File: src/rtl/gray2bin_pipe.sv
// gray2bin_pipe: streaming Gray-to-binary decoder built as a registered log-step prefix-XOR pipeline with valid/ready.
// Define GRAY_STEP_CHECK_EN to flag consecutive accepted words that do not differ in exactly one bit.
module gray2bin_pipe #(
    parameter int WIDTH = 32
) (
    input  logic             clk,
    input  logic             rst_n,
    input  logic [WIDTH-1:0] gray_in,
    input  logic             in_valid,
    output logic             in_ready,
    output logic [WIDTH-1:0] bin_out,
    output logic             out_valid,
    input  logic             out_ready,
    output logic             step_err
);
    localparam int NSTEPS = $clog2(WIDTH);
    logic [WIDTH-1:0] data [1:NSTEPS];
    logic [WIDTH-1:0] src [1:NSTEPS];
    logic [NSTEPS:1]  v, src_v, rdy;
    logic             full;
    // A stage may load while any stage at or after it is empty, or the consumer is taking a word.
    always_comb begin
        full = 1'b1;
        rdy = '0;
        for (int k = NSTEPS; k >= 1; k--) begin
            full = full && v[k];
            rdy[k] = out_ready || !full;
        end
    end
    always_comb begin
        src[1] = gray_in;
        src_v = '0;
        src_v[1] = in_valid;
        for (int k = 2; k <= NSTEPS; k++) begin
            src[k] = data[k-1];
            src_v[k] = v[k-1];
        end
    end
    always_ff @(posedge clk) begin
        if (!rst_n) begin
            v <= '0;
            for (int k = 1; k <= NSTEPS; k++) data[k] <= '0;
        end else begin
            for (int k = 1; k <= NSTEPS; k++) begin
                if (rdy[k]) begin
                    v[k] <= src_v[k];
                    data[k] <= src[k] ^ (src[k] >> (1 << (k - 1)));
                end
            end
        end
    end
    assign in_ready  = rdy[1];
    assign bin_out   = data[NSTEPS];
    assign out_valid = v[NSTEPS];
`ifdef GRAY_STEP_CHECK_EN
    logic [WIDTH-1:0] last_gray;
    logic             have_last, err;
    always_ff @(posedge clk) begin
        if (!rst_n) begin
            last_gray <= '0;
            have_last <= 1'b0;
            err <= 1'b0;
        end else begin
            err <= in_valid && in_ready && have_last && ($countones(gray_in ^ last_gray) != 1);
            if (in_valid && in_ready) begin
                last_gray <= gray_in;
                have_last <= 1'b1;
            end
        end
    end
    assign step_err = err;
`else
    assign step_err = 1'b0;
`endif
endmodule

File: config.mk
export PLATFORM = asap7
export DESIGN_NAME = gray2bin_pipe
export DESIGN_NICKNAME = d
export VERILOG_FILES = /design/src/rtl/gray2bin_pipe.sv
export SDC_FILE = /design/constraint.sdc
export NUM_CORES = 1
export LEC_CHECK = 0
export BUFFER_PORTS_ARGS = -buffer_cell BUFx2_ASAP7_75t_R
export CORE_UTILIZATION = 35
export CORNER = TC
export CTS_CLUSTER_SIZE = 25
export DETAILED_ROUTE_END_ITERATION = 7
export SETUP_SLACK_MARGIN = 10.0
export SLEW_MARGIN = 10
export SYNTH_ARGS = -nofsm -noshare
export SYNTH_HDL_FRONTEND = slang
export SYNTH_SLANG_ARGS = --single-unit
File: constraint.sdc
# times in ps, capacitances in fF
create_clock -name clk -period 270 [get_ports clk]
set_input_delay 54 -clock clk [delete_from_list [all_inputs] [get_ports clk]]
set_output_delay 54 -clock clk [all_outputs]
set_load 0.5 [all_outputs]
-- After elaboration in Yosys (flattened, before gate mapping)
Memories as Yosys holds them, arrays and structs flattened.
Cells that the tools add are included.
Widths: inputs -> output; s select.
- bits in read-only memories: 0
- memories kept: 1
- latch bits: 0
- flip-flop bits (word level): 5
- bits in writable memories: 160
- output and inout bits: 35
- multipliers: 0
- div/mod/pow operators: 0
- mux-type cells: 21
- bitwise gates (word level): 10
- eq/ne operators: 0
- $add $sub $neg: 0
- shift operators: 0
- reduce and logical (&&, ||, !) cells: 14
- order comparisons: 0
- memories (memory ; words ; width ; read ports ; clocked after Yosys merged registers in ; wr ports ; line ; RTL):
    data ; 5 ; 32 ; 5 ; 0 ; 5 ; 17 ; logic [WIDTH-1:0] data [1:NSTEPS];
- operator list (kind ; number):
    $mux 32 ; 5
    $xor 32x16->32 ; 1
    $xor 32x24->32 ; 1
    $xor 32x28->32 ; 1
    $xor 32x30->32 ; 1
    $xor 32x31->32 ; 1
    $mux 1 ; 16
    $logic_not 1->1 ; 5
    $logic_or 1x1->1 ; 5
    $or 1x1->1 ; 5
    $logic_and 1x1->1 ; 4

-- Longest topological paths before layout
Gate-level depths: netlist of run 1.
- depth after elaboration: 10
- depth in mapped cells: 5

-- Least setup slack after synthesis of run 1
OpenSTA, ideal clock, no wires.
- kind: register to output
- start point: register v[5] (netlist bit)
- end point: output port in_ready
- path slack: 15.4 ps
- arrival time: 200.6 ps
- buffers on the path: 2
- cell stages (with the launch flop): 6
- data required time: 216.0 ps
- cells stage by stage: DFFHQNx1 > OR5x1 > BUFx6f > NOR2x1 > BUFx3 > INVx1
- cells in the longest elaborated chain, start to end: 6
- ends and longest elaborated chain (element ; line ; RTL):
    start, declared ; 19 ; logic [NSTEPS:1] v, src_v, rdy;
    start signal, assigned by index ; 46 ; v[k] <= src_v[k];
    $logic_and 1x1->1 (4 in a row) ; 26 ; full = full && v[k];
    $logic_not 1->1 ; 27 ; rdy[k] = out_ready || !full;
    $logic_or 1x1->1 ; 27 ;
    end, declared ; 10 ; output logic in_ready,
Every way passes these cells.

-- Worst setup path in the final report of run 1
- start point: register v[4] (netlist bit)
- end point: output port in_ready
The elaborated chain is that of the path after synthesis.

==> reports/qor.csv, run 1 <==
stage,metric,value,unit
run_status,status,"complete, but fails checks",
run_status,violations,setup timing,
cells_and_area,diodes,0,
routing,drc,0,
timing,layout_setup_ws,-25.6,ps
routing,first_pass_iters,3,
cells_and_area,area_growth_syn_to_layout,10.8,%
synthesis,ys_seq_area_frac,0.454,
critical_path,start_kind,register,
synthesis,yosys_warnings,3,
timing,setup_viol,1,
critical_path,critical_path.slowest_cell,DFFHQNx1,
critical_path,critPathTopFamily,simple AND/OR/NAND/NOR gates,
critical_path,crit_required,216,ps
synthesis,synth_flop_cell,DFFHQNx1,
critical_path,crit_fanout,3,
floorplan,die_w,19.4,µm
timing,clock-skew-final,5.54,ps
synthesis,synth_fp_nets,684,
synthesis,yosysUniqueCellTypes,20,
power,p_switching,0.467,mW
synthesis,async_reset_ff_frac,0,
power,irDropWorstVdd,5.56,mV
power,switching_share,0.250,
placement,place_congestion,0.521,
critical_path,arrival,242,ps
placement,dp_cells,787,
synthesis,ys_ff_latch,165,
power,pwr-share-clk,0.374,
power,p_leak,99.3,nW
grt,grt_pass1_wl,2530,µm
cells_and_area,instances_no_fill,831,
grt,gr-usage-all-layers,0.0514,
routing,dr_total_vias,5329,
clock_network,clock_latency,85,ps
power,p_total,1.87,mW
routing,drt_iter0_markers,190,
timing,min_period_over_period,1.09,
power,pwr-share-seq,0.479,
floorplan,num_rows,64,
critical_path,critical_path_class,register to output port,
synthesis,syn_area,106,µm²
critical_path,cp-end-kind,output port,
cells_and_area,drive_gt1_frac,0.425,
floorplan,die_h,19.4,µm
clock_network,cts.path.max_buffers,2,
routing,wl_m3,680,µm
routing,wl_m4,76,µm
grt,grt_max_degree,38,
cells_and_area,fin_nets,726,
timing,relSlewSlack,0.719,
routing,routed_wirelength,1560,µm
clock_network,clk_pin_slew,17,ps
clock_network,cts_made_buffers,17,
power,p_comb_frac,0.147,
timing,rsz0062_at_grt,true,
min_path,hp-class,input pin to register,
clock_network,tritoncts,done,
routing,routedWlPerCell,1.88,µm
placement,place_hpwl,1150,µm
timing,max_slew.worst_pin.slew,90.1,ps
floorplan,ios,71,
clock_network,cts.sinks,165,
critical_path,r2r_slack,16,ps
timing,max_freq,3380,MHz
timing,hold_viol,0,
routing,wirelength_m2,761,µm
critical_path,crit_buf_inv,2,
floorplan,initial_core_util,0.354,
power,p_int,1.40,mW
timing,maxSlewViolCount,0,
routing,ant_nets,0,
timing,final.min_clock_period,296,ps
power,cellPowerDensity,15900,nW/µm²
flow_run,drv_cap,0,
routing,vias_per_cell,6.41,
floorplan,coreArea,300,µm²
floorplan,dieArea,376,µm²
grt,globalRoute.totalOverflow,0,
cells_and_area,n_fill_cell,1352,
critical_path,critPathMaxStageDelay,58,ps
clock_network,cts.htree.levels,4,
placement,io_buffers,69,
synthesis,synth_cells,648,
critical_path,path_cells,OR5x1 -> NOR2x1 -> INVx1 -> BUFx3,
clock_network,root_buffer,BUFx4,
synthesis,synth_area_per_cell,0.163,µm²
routing,top_layer,M5,
grt,grt_pass1_vias,5071,
==> final cells by class <==
| cell class | instances | area, µm² | area share |
|---|---|---|---|
| flip-flops and latches | 165 | 48.1 | 0.410 |
| repair buffers | 99 | 8.89 | 0.0758 |
| well taps | 128 | 3.73 | 0.0318 |
| multi-input cells | 339 | 47.7 | 0.407 |
| tie cells | 1 | 0.0437 | 0.000373 |
| clock inverters | 9 | 0.933 | 0.00795 |
| inverters | 67 | 2.95 | 0.0251 |
| clock buffers | 23 | 4.93 | 0.0420 |
==> cell families after synthesis <==
logic type,after synthesis,share of synthesized area
XOR/XNOR,129,0.195
buffers and inverters,143,0.0951
AND/OR/NAND/NOR,44,0.0369
AO/OA/AOI/OAI,166,0.218
other,1,0.000413
flip-flops,165,0.454
==> power groups by stage <==
| stage | clock [mW] | sequential [mW] | combinational, mW |
|---|---|---|---|
| 6_report | 0.699 | 0.895 | 0.275 |
| 5_1_grt | 0.727 | 0.900 | 0.287 |
| 4_1_cts | 0.707 | 0.897 | 0.275 |
| 3_5_place_dp | 0 | 0.921 | 0.274 |
| 3_3_place_gp | 0 | 0.921 | 0.272 |
| 2_1_floorplan | 0 | 0.909 | 0.248 |
==> flip-flops by register name, indices dropped and copies added (netlist names) <==
signal and count:
data 160, v 5
==> per-stage QoR <==
| stage | cell area (µm²) | setup slack (ps) | TNS, ps | hold WS (ps) | utilization |
|---|---|---|---|---|---|
| after CTS | 116 | -33.4 | -33.4 | 1.85 | 0.388 |
| after floorplan | 106 | 15.4 | 0 | 50.5 | - |
| after detailed placement | 110 | 4.43 | 0 | 52.1 | 0.367 |
| final | 117 | -25.6 | -25.6 | 5.75 | 0.392 |
| after global routing | 117 | -38.7 | -38.7 | 2.55 | 0.392 |
| after global placement | 110 | 5.39 | 0 | 51.7 | 0.367 |
==> synthesized netlist by cell type (2+ instances only) <==
library cell  count  area share
XOR2x2           31       0.047
OAI22x1         128        0.18
BUFx3            16       0.013
OR2x2             2      0.0017
OAI21x1           2      0.0022
NOR2x1            2      0.0017
DFFHQNx1        165        0.45
NAND2x1           3      0.0025
BUFx6f           11       0.015
XNOR2x2          98        0.15
OA211x2          32       0.035
OR3x1            35       0.029
AOI21x1           2      0.0022
BUFx2            46       0.032
OA21x2            2      0.0019
INVx1            67       0.028
BUFx12f           3      0.0074
==> timing repair <==
action	in CTS	in global routing
setup buffers	5	3
endpoints found under the setup margin	24	48
hold buffers	1	1
hold endpoints to repair	1	1
pin swaps	2	2
resized for setup	1	9
cloned	0	2
==> routing by layer <==
metal | track usage | vias up
M1 | - | 2260
M2 | 0.132 | 2898
M3 | 0.0859 | 132
M4 | 0.0174 | 39
M5 | 0.0180 | 0
M6 | 0 | 0
M7 | 0 | -
==> path summary, 6_finish.rpt <==
check | from | cells after the start | end
worst max register to register | v[4] | 6 | data[0][73]
worst min-delay path | out_ready | 3 | v[5]
worst min register to register | data[0][163] | 1 | data[0][163]
worst max-delay path | v[4] | 4 | in_ready
==> layout by cell type, fill, tap and decap left out, types with 3 or more instances in the layout <==
master / n
BUFx2: 71
INVx1: 66
OR3x1: 35
BUFx6f: 11
OA211x2: 32
INVx6: 3
BUFx3: 13
BUFx10: 21
DFFHQNx1: 165
XNOR2x2: 98
XOR2x2: 31
INVx5: 5
OAI22x1: 128
==> worst reg2reg max path: cells and delay by family (launching register included) <==
family	cells	stage delay (ps)
buffers and inverters	3	84
AO/OA/AOI/OAI	1	19
AND/OR/NAND/NOR	2	85
flip-flops	1	58
Note: power is estimated with default switching activity, not from simulation.
==> run 2, diff against run 1 <==
ABC_AREA = 1   (was default)
CELL_PAD_IN_SITES_DETAIL_PLACEMENT = 1   (was default)
CELL_PAD_IN_SITES_GLOBAL_PLACEMENT = 1   (was default)
PLACE_DENSITY_LB_ADDON = 0.1   (was default)
==> reports/qor.csv, run 2 <==
stage,metric,value,unit,change
run_status,status,"complete, but fails checks",,
grt,grt_pass1_wl,2990,µm,+18%
cells_and_area,final_common_cell,DFFHQNx1,,
clock_network,cts.htree.levels,4,,unchanged
synthesis,yosys_warnings,3,,unchanged
power,cellPowerDensity,14100,nW/µm²,-11%
timing,hold_viol,0,,unchanged
synthesis,synth_commonest_cells,"DFFHQNx1, INVx1, XNOR2x2, NAND2x1, NAND3x1",,
clock_network,root_buffer,BUFx4,,
critical_path,path_cells,NOR2x2 -> NAND2x2 -> OR3x1 -> BUFx3,,
floorplan,dieArea,405,µm²,+7.6%
min_path,hp-class,input pin to register,,
synthesis,synth.area.top_cells,"DFFHQNx1, XNOR2x2, NAND3x1, OAI22x1, XOR2x2",,
power,p_comb_frac,0.164,,+0.017
synthesis,ys_seq_area_frac,0.419,,-0.0355
timing,maxSlewViolCount,0,,unchanged
synthesis,synth_top_area_cell,DFFHQNx1,,
critical_path,cp-end-kind,output port,,
grt,grt_max_degree,35,,-7.9%
cells_and_area,largest_reg_flops,160,,unchanged
cells_and_area,layout_common_cells,"DFFHQNx1, INVx1, BUFx2",,
floorplan,num_rows,66,,+3.1%
cells_and_area,fin_nets,899,,+24%
critical_path,crit_required,216,ps,about the same
synthesis,synth_fp_nets,797,,+17%
clock_network,clock_latency,86,ps,about the same
timing,final.min_clock_period,290,ps,-5.11 ps
power,pwr-share-clk,0.370,,-0.004
synthesis,syn_area,115,µm²,+8.5%
routing,ant_nets,0,,unchanged
synthesis,synth.most_common_cell,DFFHQNx1,,
timing,layout_setup_ws,-20.5,ps,+5.11 ps
placement,io_buffers,69,,unchanged
cells_and_area,drive_gt1_frac,0.382,,-0.0429
routing,vias_per_cell,5.89,,-8.2%
timing,setup_viol,1,,unchanged
cells_and_area,diodes,0,,unchanged
floorplan,coreArea,321,µm²,+7.3%
floorplan,die_w,20.1,µm,+3.7%
synthesis,ys_ff_latch,165,,unchanged
critical_path,start_kind,register,,
timing,relSlewSlack,0.707,,-0.0112
clock_network,cts.sinks,165,,unchanged
routing,routedWlPerCell,1.83,µm,-2.6%
critical_path,critical_path_class,register to output port,,
synthesis,synth_area_per_cell,0.151,µm²,-7.6%
floorplan,initial_core_util,0.357,,+0.00384
synthesis,synth_flop_cell,DFFHQNx1,,
floorplan,die_h,20.1,µm,+3.7%
cells_and_area,top_regs,"data: 160 flops, v: 5 flops",,
routing,wl_m4,67,µm,-12%
timing,max_slew.worst_pin.slew,93.7,ps,+3.60 ps
placement,dp_cells,914,,+16%
run_status,violations,setup timing,,
critical_path,crit_buf_inv,1,,-1
routing,wirelength_m2,862,µm,+13%
flow_run,drv_cap,0,,unchanged
timing,rsz0062_at_grt,true,,
critical_path,arrival,236,ps,-5 ps
timing,max_freq,3440,MHz,+1.8%
synthesis,yosysUniqueCellTypes,21,,+5.0%
routing,dr_total_vias,5935,,+11%
clock_network,tritoncts,done,,
cells_and_area,instances_no_fill,1008,,+21%
routing,drt_iter0_markers,104,,-45%
cells_and_area,post-route-cell-area,135,µm²,+15%
routing,first_pass_iters,3,,unchanged
critical_path,critPathTopFamily,simple AND/OR/NAND/NOR gates,,
power,irDropWorstVdd,4.46,mV,-20%
floorplan,ios,71,,unchanged
grt,gr-usage-all-layers,0.0566,,+0.00526
power,p_switching,0.519,mW,+11%
clock_network,clk_pin_slew,20,ps,+2 ps
routing,wl_m3,870,µm,+28%
cells_and_area,n_fill_cell,1773,,+31%
critical_path,critPathMaxStageDelay,63,ps,+5 ps
timing,min_period_over_period,1.08,,-0.0189
power,pwr-share-seq,0.466,,-0.013
power,p_leak,110,nW,+10%
synthesis,synth_cells,761,,+17%
grt,grt_pass1_vias,6031,,+19%
placement,place_area,121,µm²,+10%
power,switching_share,0.273,,+0.0233
critical_path,critical_path.slowest_cell,DFFHQNx1,,
timing,setup_tns,-20.5,ps,+5.11 ps
grt,globalRoute.totalOverflow,0,,unchanged
placement,place_congestion,0.530,,+1.6%
timing,clock-skew-final,6.90,ps,+1.35 ps
cells_and_area,area_growth_syn_to_layout,17.1,%,
critical_path,crit_fanout,4,,+1
synthesis,synth_top_area_frac,0.419,,-0.0355
power,p_total,1.90,mW,+1.6%
routing,drc,0,,unchanged
synthesis,async_reset_ff_frac,0,,unchanged
routing,routed_wirelength,1840,µm,+18%
placement,place_hpwl,1370,µm,+19%
clock_network,cts.path.max_buffers,2,,unchanged
cells_and_area,top_register,data,,
power,p_int,1.38,mW,-1.5%
clock_network,cts_made_buffers,17,,unchanged
run 2: changes by cell type in the layout (fill, tap and decap cells not counted), moves of 32 or more:
| cell | before | now |
|---|---|---|
| BUFx2 | 71 | 113 |
| OAI21x1 | 2 | 34 |
| INVx1 | 66 | 116 |
| OA211x2 | 32 | 0 |
| OAI22x1 | 128 | 64 |
| AO22x1 | 0 | 32 |
| NAND3x1 | 0 | 57 |
| NAND2x1 | 2 | 63 |
| OR3x1 | 35 | 1 |
run 2: routing by layer:
metal | part of all wire | global-route usage | vias to the layer above
M1 | - | - | 2597
M2 | 0.47 | 0.135 | 3186
M3 | 0.47 | 0.107 | 110
M4 | 0.036 | 0.0177 | 42
M5 | 0.023 | 0.0165 | 0
M6 | 0 | 0 | 0
M7 | 0 | 0 | -
run 2: cells by family after synthesis:
group / Yosys count / synth area share
and+or+nand+nor: 140 / 0.150
xor gates and xnor gates: 129 / 0.180
other: 1 / 0.000381
DFF: 165 / 0.419
AOI/OAI and AO/OA: 136 / 0.157
buffers and inverters: 190 / 0.0930
run 2: final cells by class:
type	instances	area [µm²]	area share
Sequential cell	165	48.1	0.358
Tap cell	132	3.85	0.0286
Tie cell	1	0.0437	0.000325
Clock inverter	12	2.71	0.0202
Timing Repair Buffer	154	13.0	0.0963
Inverter	119	5.25	0.0390
Clock buffer	20	4.36	0.0324
Multi-Input combinational cell	405	57.2	0.425
run 2: worst paths after layout:
| kind | cells after the start | slack (ps) | start | end |
|---|---|---|---|---|
| worst max-delay path | 4 | -20 | v[5] | in_ready |
| worst min-delay path | 4 | 5 | in_valid | v[1] |
| worst max register to register | 8 | 21 | v[5] | data[0][85] |
| worst min register to register | 1 | 52 | data[0][92] | data[0][124] |
run 2: power groups by stage:
stage	combinational (mW)	clock, mW	sequential (mW)
finish	0.311	0.703	0.885
global route	0.327	0.736	0.891
CTS	0.310	0.714	0.889
detailed placement	0.296	0	0.914
global placement	0.295	0	0.914
floorplan	0.264	0	0.902
run 2: metrics by stage:
step	utilization	hold WS [ps]	setup slack, ps
final	0.419	4.57	-20.5
after global routing	0.419	0.264	-31.0
after CTS	0.410	0.0888	-33.5
after detailed placement	0.376	53.3	18.3
after global placement	0.376	52.4	20.7
after floorplan	-	51.4	34.4
run 2: timing repair:
item | 4_1_cts | 5_1_grt
pin swaps | 3 | 4
hold buffers | 38 | 7
resized for setup | 11 | 9
hold endpoints to repair | 31 | 10
setup endpoints to repair | 1 | 47
gates cloned | 0 | 2
setup buffers | 1 | 14
run 2: worst register-to-register path, stage by stage (launching register included):
cell and delay [ps]:
DFFHQNx1 63, NOR2x2 23, NAND2x2 18, BUFx3 24, NOR2x2 20, NOR2x2 24, BUFx6f 31, NAND2x1 16
NAND2x1 13
==> run 3, diff against run 2 <==
ABC_AREA = default   (was 1)
CELL_PAD_IN_SITES_DETAIL_PLACEMENT = default   (was 1)
CELL_PAD_IN_SITES_GLOBAL_PLACEMENT = default   (was 1)
PLACE_DENSITY_LB_ADDON = default   (was 0.1)
clock period = 240 ps   (was 270 ps; I/O delays follow)
==> reports/qor.csv, run 3 (synthesized netlist as in run 1, its figures left out) <==
stage,metric,value,unit,change
timing,final.min_clock_period,292,ps,
routing,vias_per_cell,6.39,,+8.5%
cells_and_area,layout_common_cells,"DFFHQNx1, OAI22x1, XNOR2x2",,
critical_path,crit_buf_inv,2,,+1
power,irDropWorstVdd,6.41,mV,+44%
flow_run,drv_cap,0,,unchanged
routing,first_pass_iters,4,,+1
timing,min_period_over_period,1.22,,
routing,drt_iter0_markers,189,,+82%
critical_path,cp-end-kind,output port,,
clock_network,cts_made_buffers,17,,unchanged
min_path,hp-class,input pin to register,,
grt,grt_pass1_vias,5270,,-13%
timing,max_slew.worst_pin.slew,97.7,ps,+4.06 ps
placement,place_congestion,0.526,,-0.81%
clock_network,cts.sinks,165,,unchanged
clock_network,clk_pin_slew,18,ps,-2 ps
floorplan,die_w,19.4,µm,-3.6%
min_path,hold_path_end,v[4],,
routing,dr_total_vias,5656,,-4.7%
placement,place_hpwl,1140,µm,-17%
placement,io_buffers,69,,unchanged
routing,ant_nets,0,,unchanged
timing,setup_viol,136,,+135
routing,drc,0,,unchanged
floorplan,coreArea,300,µm²,-6.8%
cells_and_area,instances_no_fill,885,,-12%
critical_path,worstRegToRegCells,7,,-1
critical_path,arrival,244,ps,+8 ps
timing,max_freq,3420,MHz,
cells_and_area,diodes,0,,unchanged
cells_and_area,final_common_cell,DFFHQNx1,,
min_path,min_delay_path_depth,3,,-1
critical_path,reg2reg_to,data[0][39],,
floorplan,num_rows,64,,-3.0%
clock_network,cts.path.max_buffers,2,,unchanged
grt,grt_pass1_wl,2690,µm,-10%
cells_and_area,drive_gt1_frac,0.476,,+0.0931
routing,routedWlPerCell,1.95,µm,+6.8%
critical_path,critical_path_class,register to output port,,
run_status,violations,setup timing,,
critical_path,r2r-start,v[2],,
placement,place_area,111,µm²,-7.9%
critical_path,crit_fanout,2,,-2
critical_path,r2r_slack,-37,ps,-58 ps
clock_network,tritoncts,done,,
power,p_leak,125,nW,+14%
critical_path,path_cells,OR5x2 -> NOR2x2 -> INVx1 -> BUFx3,,
critical_path,critical_path.slowest_cell,OR5x2,,
clock_network,root_buffer,BUFx4,,
placement,dp_cells,793,,-13%
routing,routed_wirelength,1730,µm,-6.2%
timing,rsz0062_at_grt,true,,
cells_and_area,largest_reg_flops,160,,unchanged
min_path,hold_start,rst_n,,
cells_and_area,top_regs,"data: 160 flops, v: 5 flops",,
timing,relSlewSlack,0.695,,-0.0127
floorplan,ios,71,,unchanged
cells_and_area,post-route-cell-area,127,µm²,-5.2%
critical_path,start_kind,register,,
timing,layout_setup_ws,-52.2,ps,-31.7 ps
critical_path,crit_required,192,ps,-24 ps
floorplan,initial_core_util,0.354,,-0.00384
cells_and_area,final_core_util,0.426,,+0.00705
cells_and_area,area_growth_syn_to_layout,20.4,%,
grt,grt_max_degree,38,,+8.6%
run_status,status,"complete, but fails checks",,
grt,globalRoute.totalOverflow,0,,unchanged
timing,maxSlewViolCount,0,,unchanged
timing,clock-skew-final,5.89,ps,-1.01 ps
critical_path,critPathTopFamily,simple AND/OR/NAND/NOR gates,,
clock_network,clock_latency,85,ps,about the same
placement,pre_cts_ws,-15.5,ps,-33.7 ps
cells_and_area,fin_nets,780,,-13%
floorplan,dieArea,376,µm²,-7.0%
power,cellPowerDensity,16500,nW/µm²,+17%
clock_network,cts.htree.levels,4,,unchanged
critical_path,critPathMaxStageDelay,65,ps,+2 ps
grt,gr-usage-all-layers,0.0552,,-0.00141
timing,hold_viol,0,,unchanged
cells_and_area,top_register,data,,
floorplan,die_h,19.4,µm,-3.6%
## run 3: metal layers
layer	global-route usage	routed length [µm]
M7	0	0
M6	0	0
M5	0.0183	42
M4	0.0171	83
M3	0.0973	790
M2	0.139	812
## run 3: what timing repair did
item / CTS / global route
setup buffers: 7 / 30
hold buffers: 2 / 1
pin swaps: 10 / 83
endpoints found under the hold margin: 2 / 1
resized for setup: 29 / 60
gates cloned: 11 / 11
setup endpoints to repair: 96 / 180
## run 3: report_power, final
part           internal [mW]  leakage [nW]  total (mW)  switching (mW)
clock                  0.418          8.08       0.753           0.334
combinational          0.223          80.2       0.339           0.116
sequential             0.925          37.1        1.01          0.0819
## run 3: layout make-up
type / count / area [µm²]
sequential: 165 / 48.1
clock buffer: 22 / 4.55
timing repair buffer: 153 / 18.9
tie: 1 / 0.0437
inverter: 67 / 2.96
fill: 1341 / 172
tap: 128 / 3.73
multi-input combinational: 339 / 48.1
clock inverter: 10 / 1.02
## run 3: how the worst max path moves through the flow
| stage | start | endpoint | slack [ps] | cells past startpoint |
|---|---|---|---|---|
| after detailed placement | out_ready | data[0][34] | -15 | 5 |
| final | v[2] | in_ready | -52 | 4 |
| after CTS | v[4] | in_ready | -60 | 4 |
| after global routing | v[2] | in_ready | -64 | 4 |
| after global placement | out_ready | data[0][35] | -14 | 5 |
| after floorplan | v[5] | in_ready | 2 | 5 |
## run 3: metrics by stage
step | total power [mW] | hold WS (ps) | setup TNS (ps)
6_report | 2.10 | 9.11 | -2222
5_1_grt | 2.15 | 7.58 | -3196
4_1_cts | 2.09 | 0.917 | -1150
3_5_place_dp | 1.35 | 52.2 | -830
3_3_place_gp | 1.35 | 51.8 | -767
2_1_floorplan | 1.30 | 50.5 | 0
## run 3: worst register-to-register path: cells and delay by family, from the launching register on
| kind | cells | stage delay (ps) |
|---|---|---|
| and+or+nand+nor | 2 | 96 |
| buffers and inverters | 4 | 86 |
| DFF | 1 | 54 |
| AOI/OAI and AO/OA | 1 | 35 |
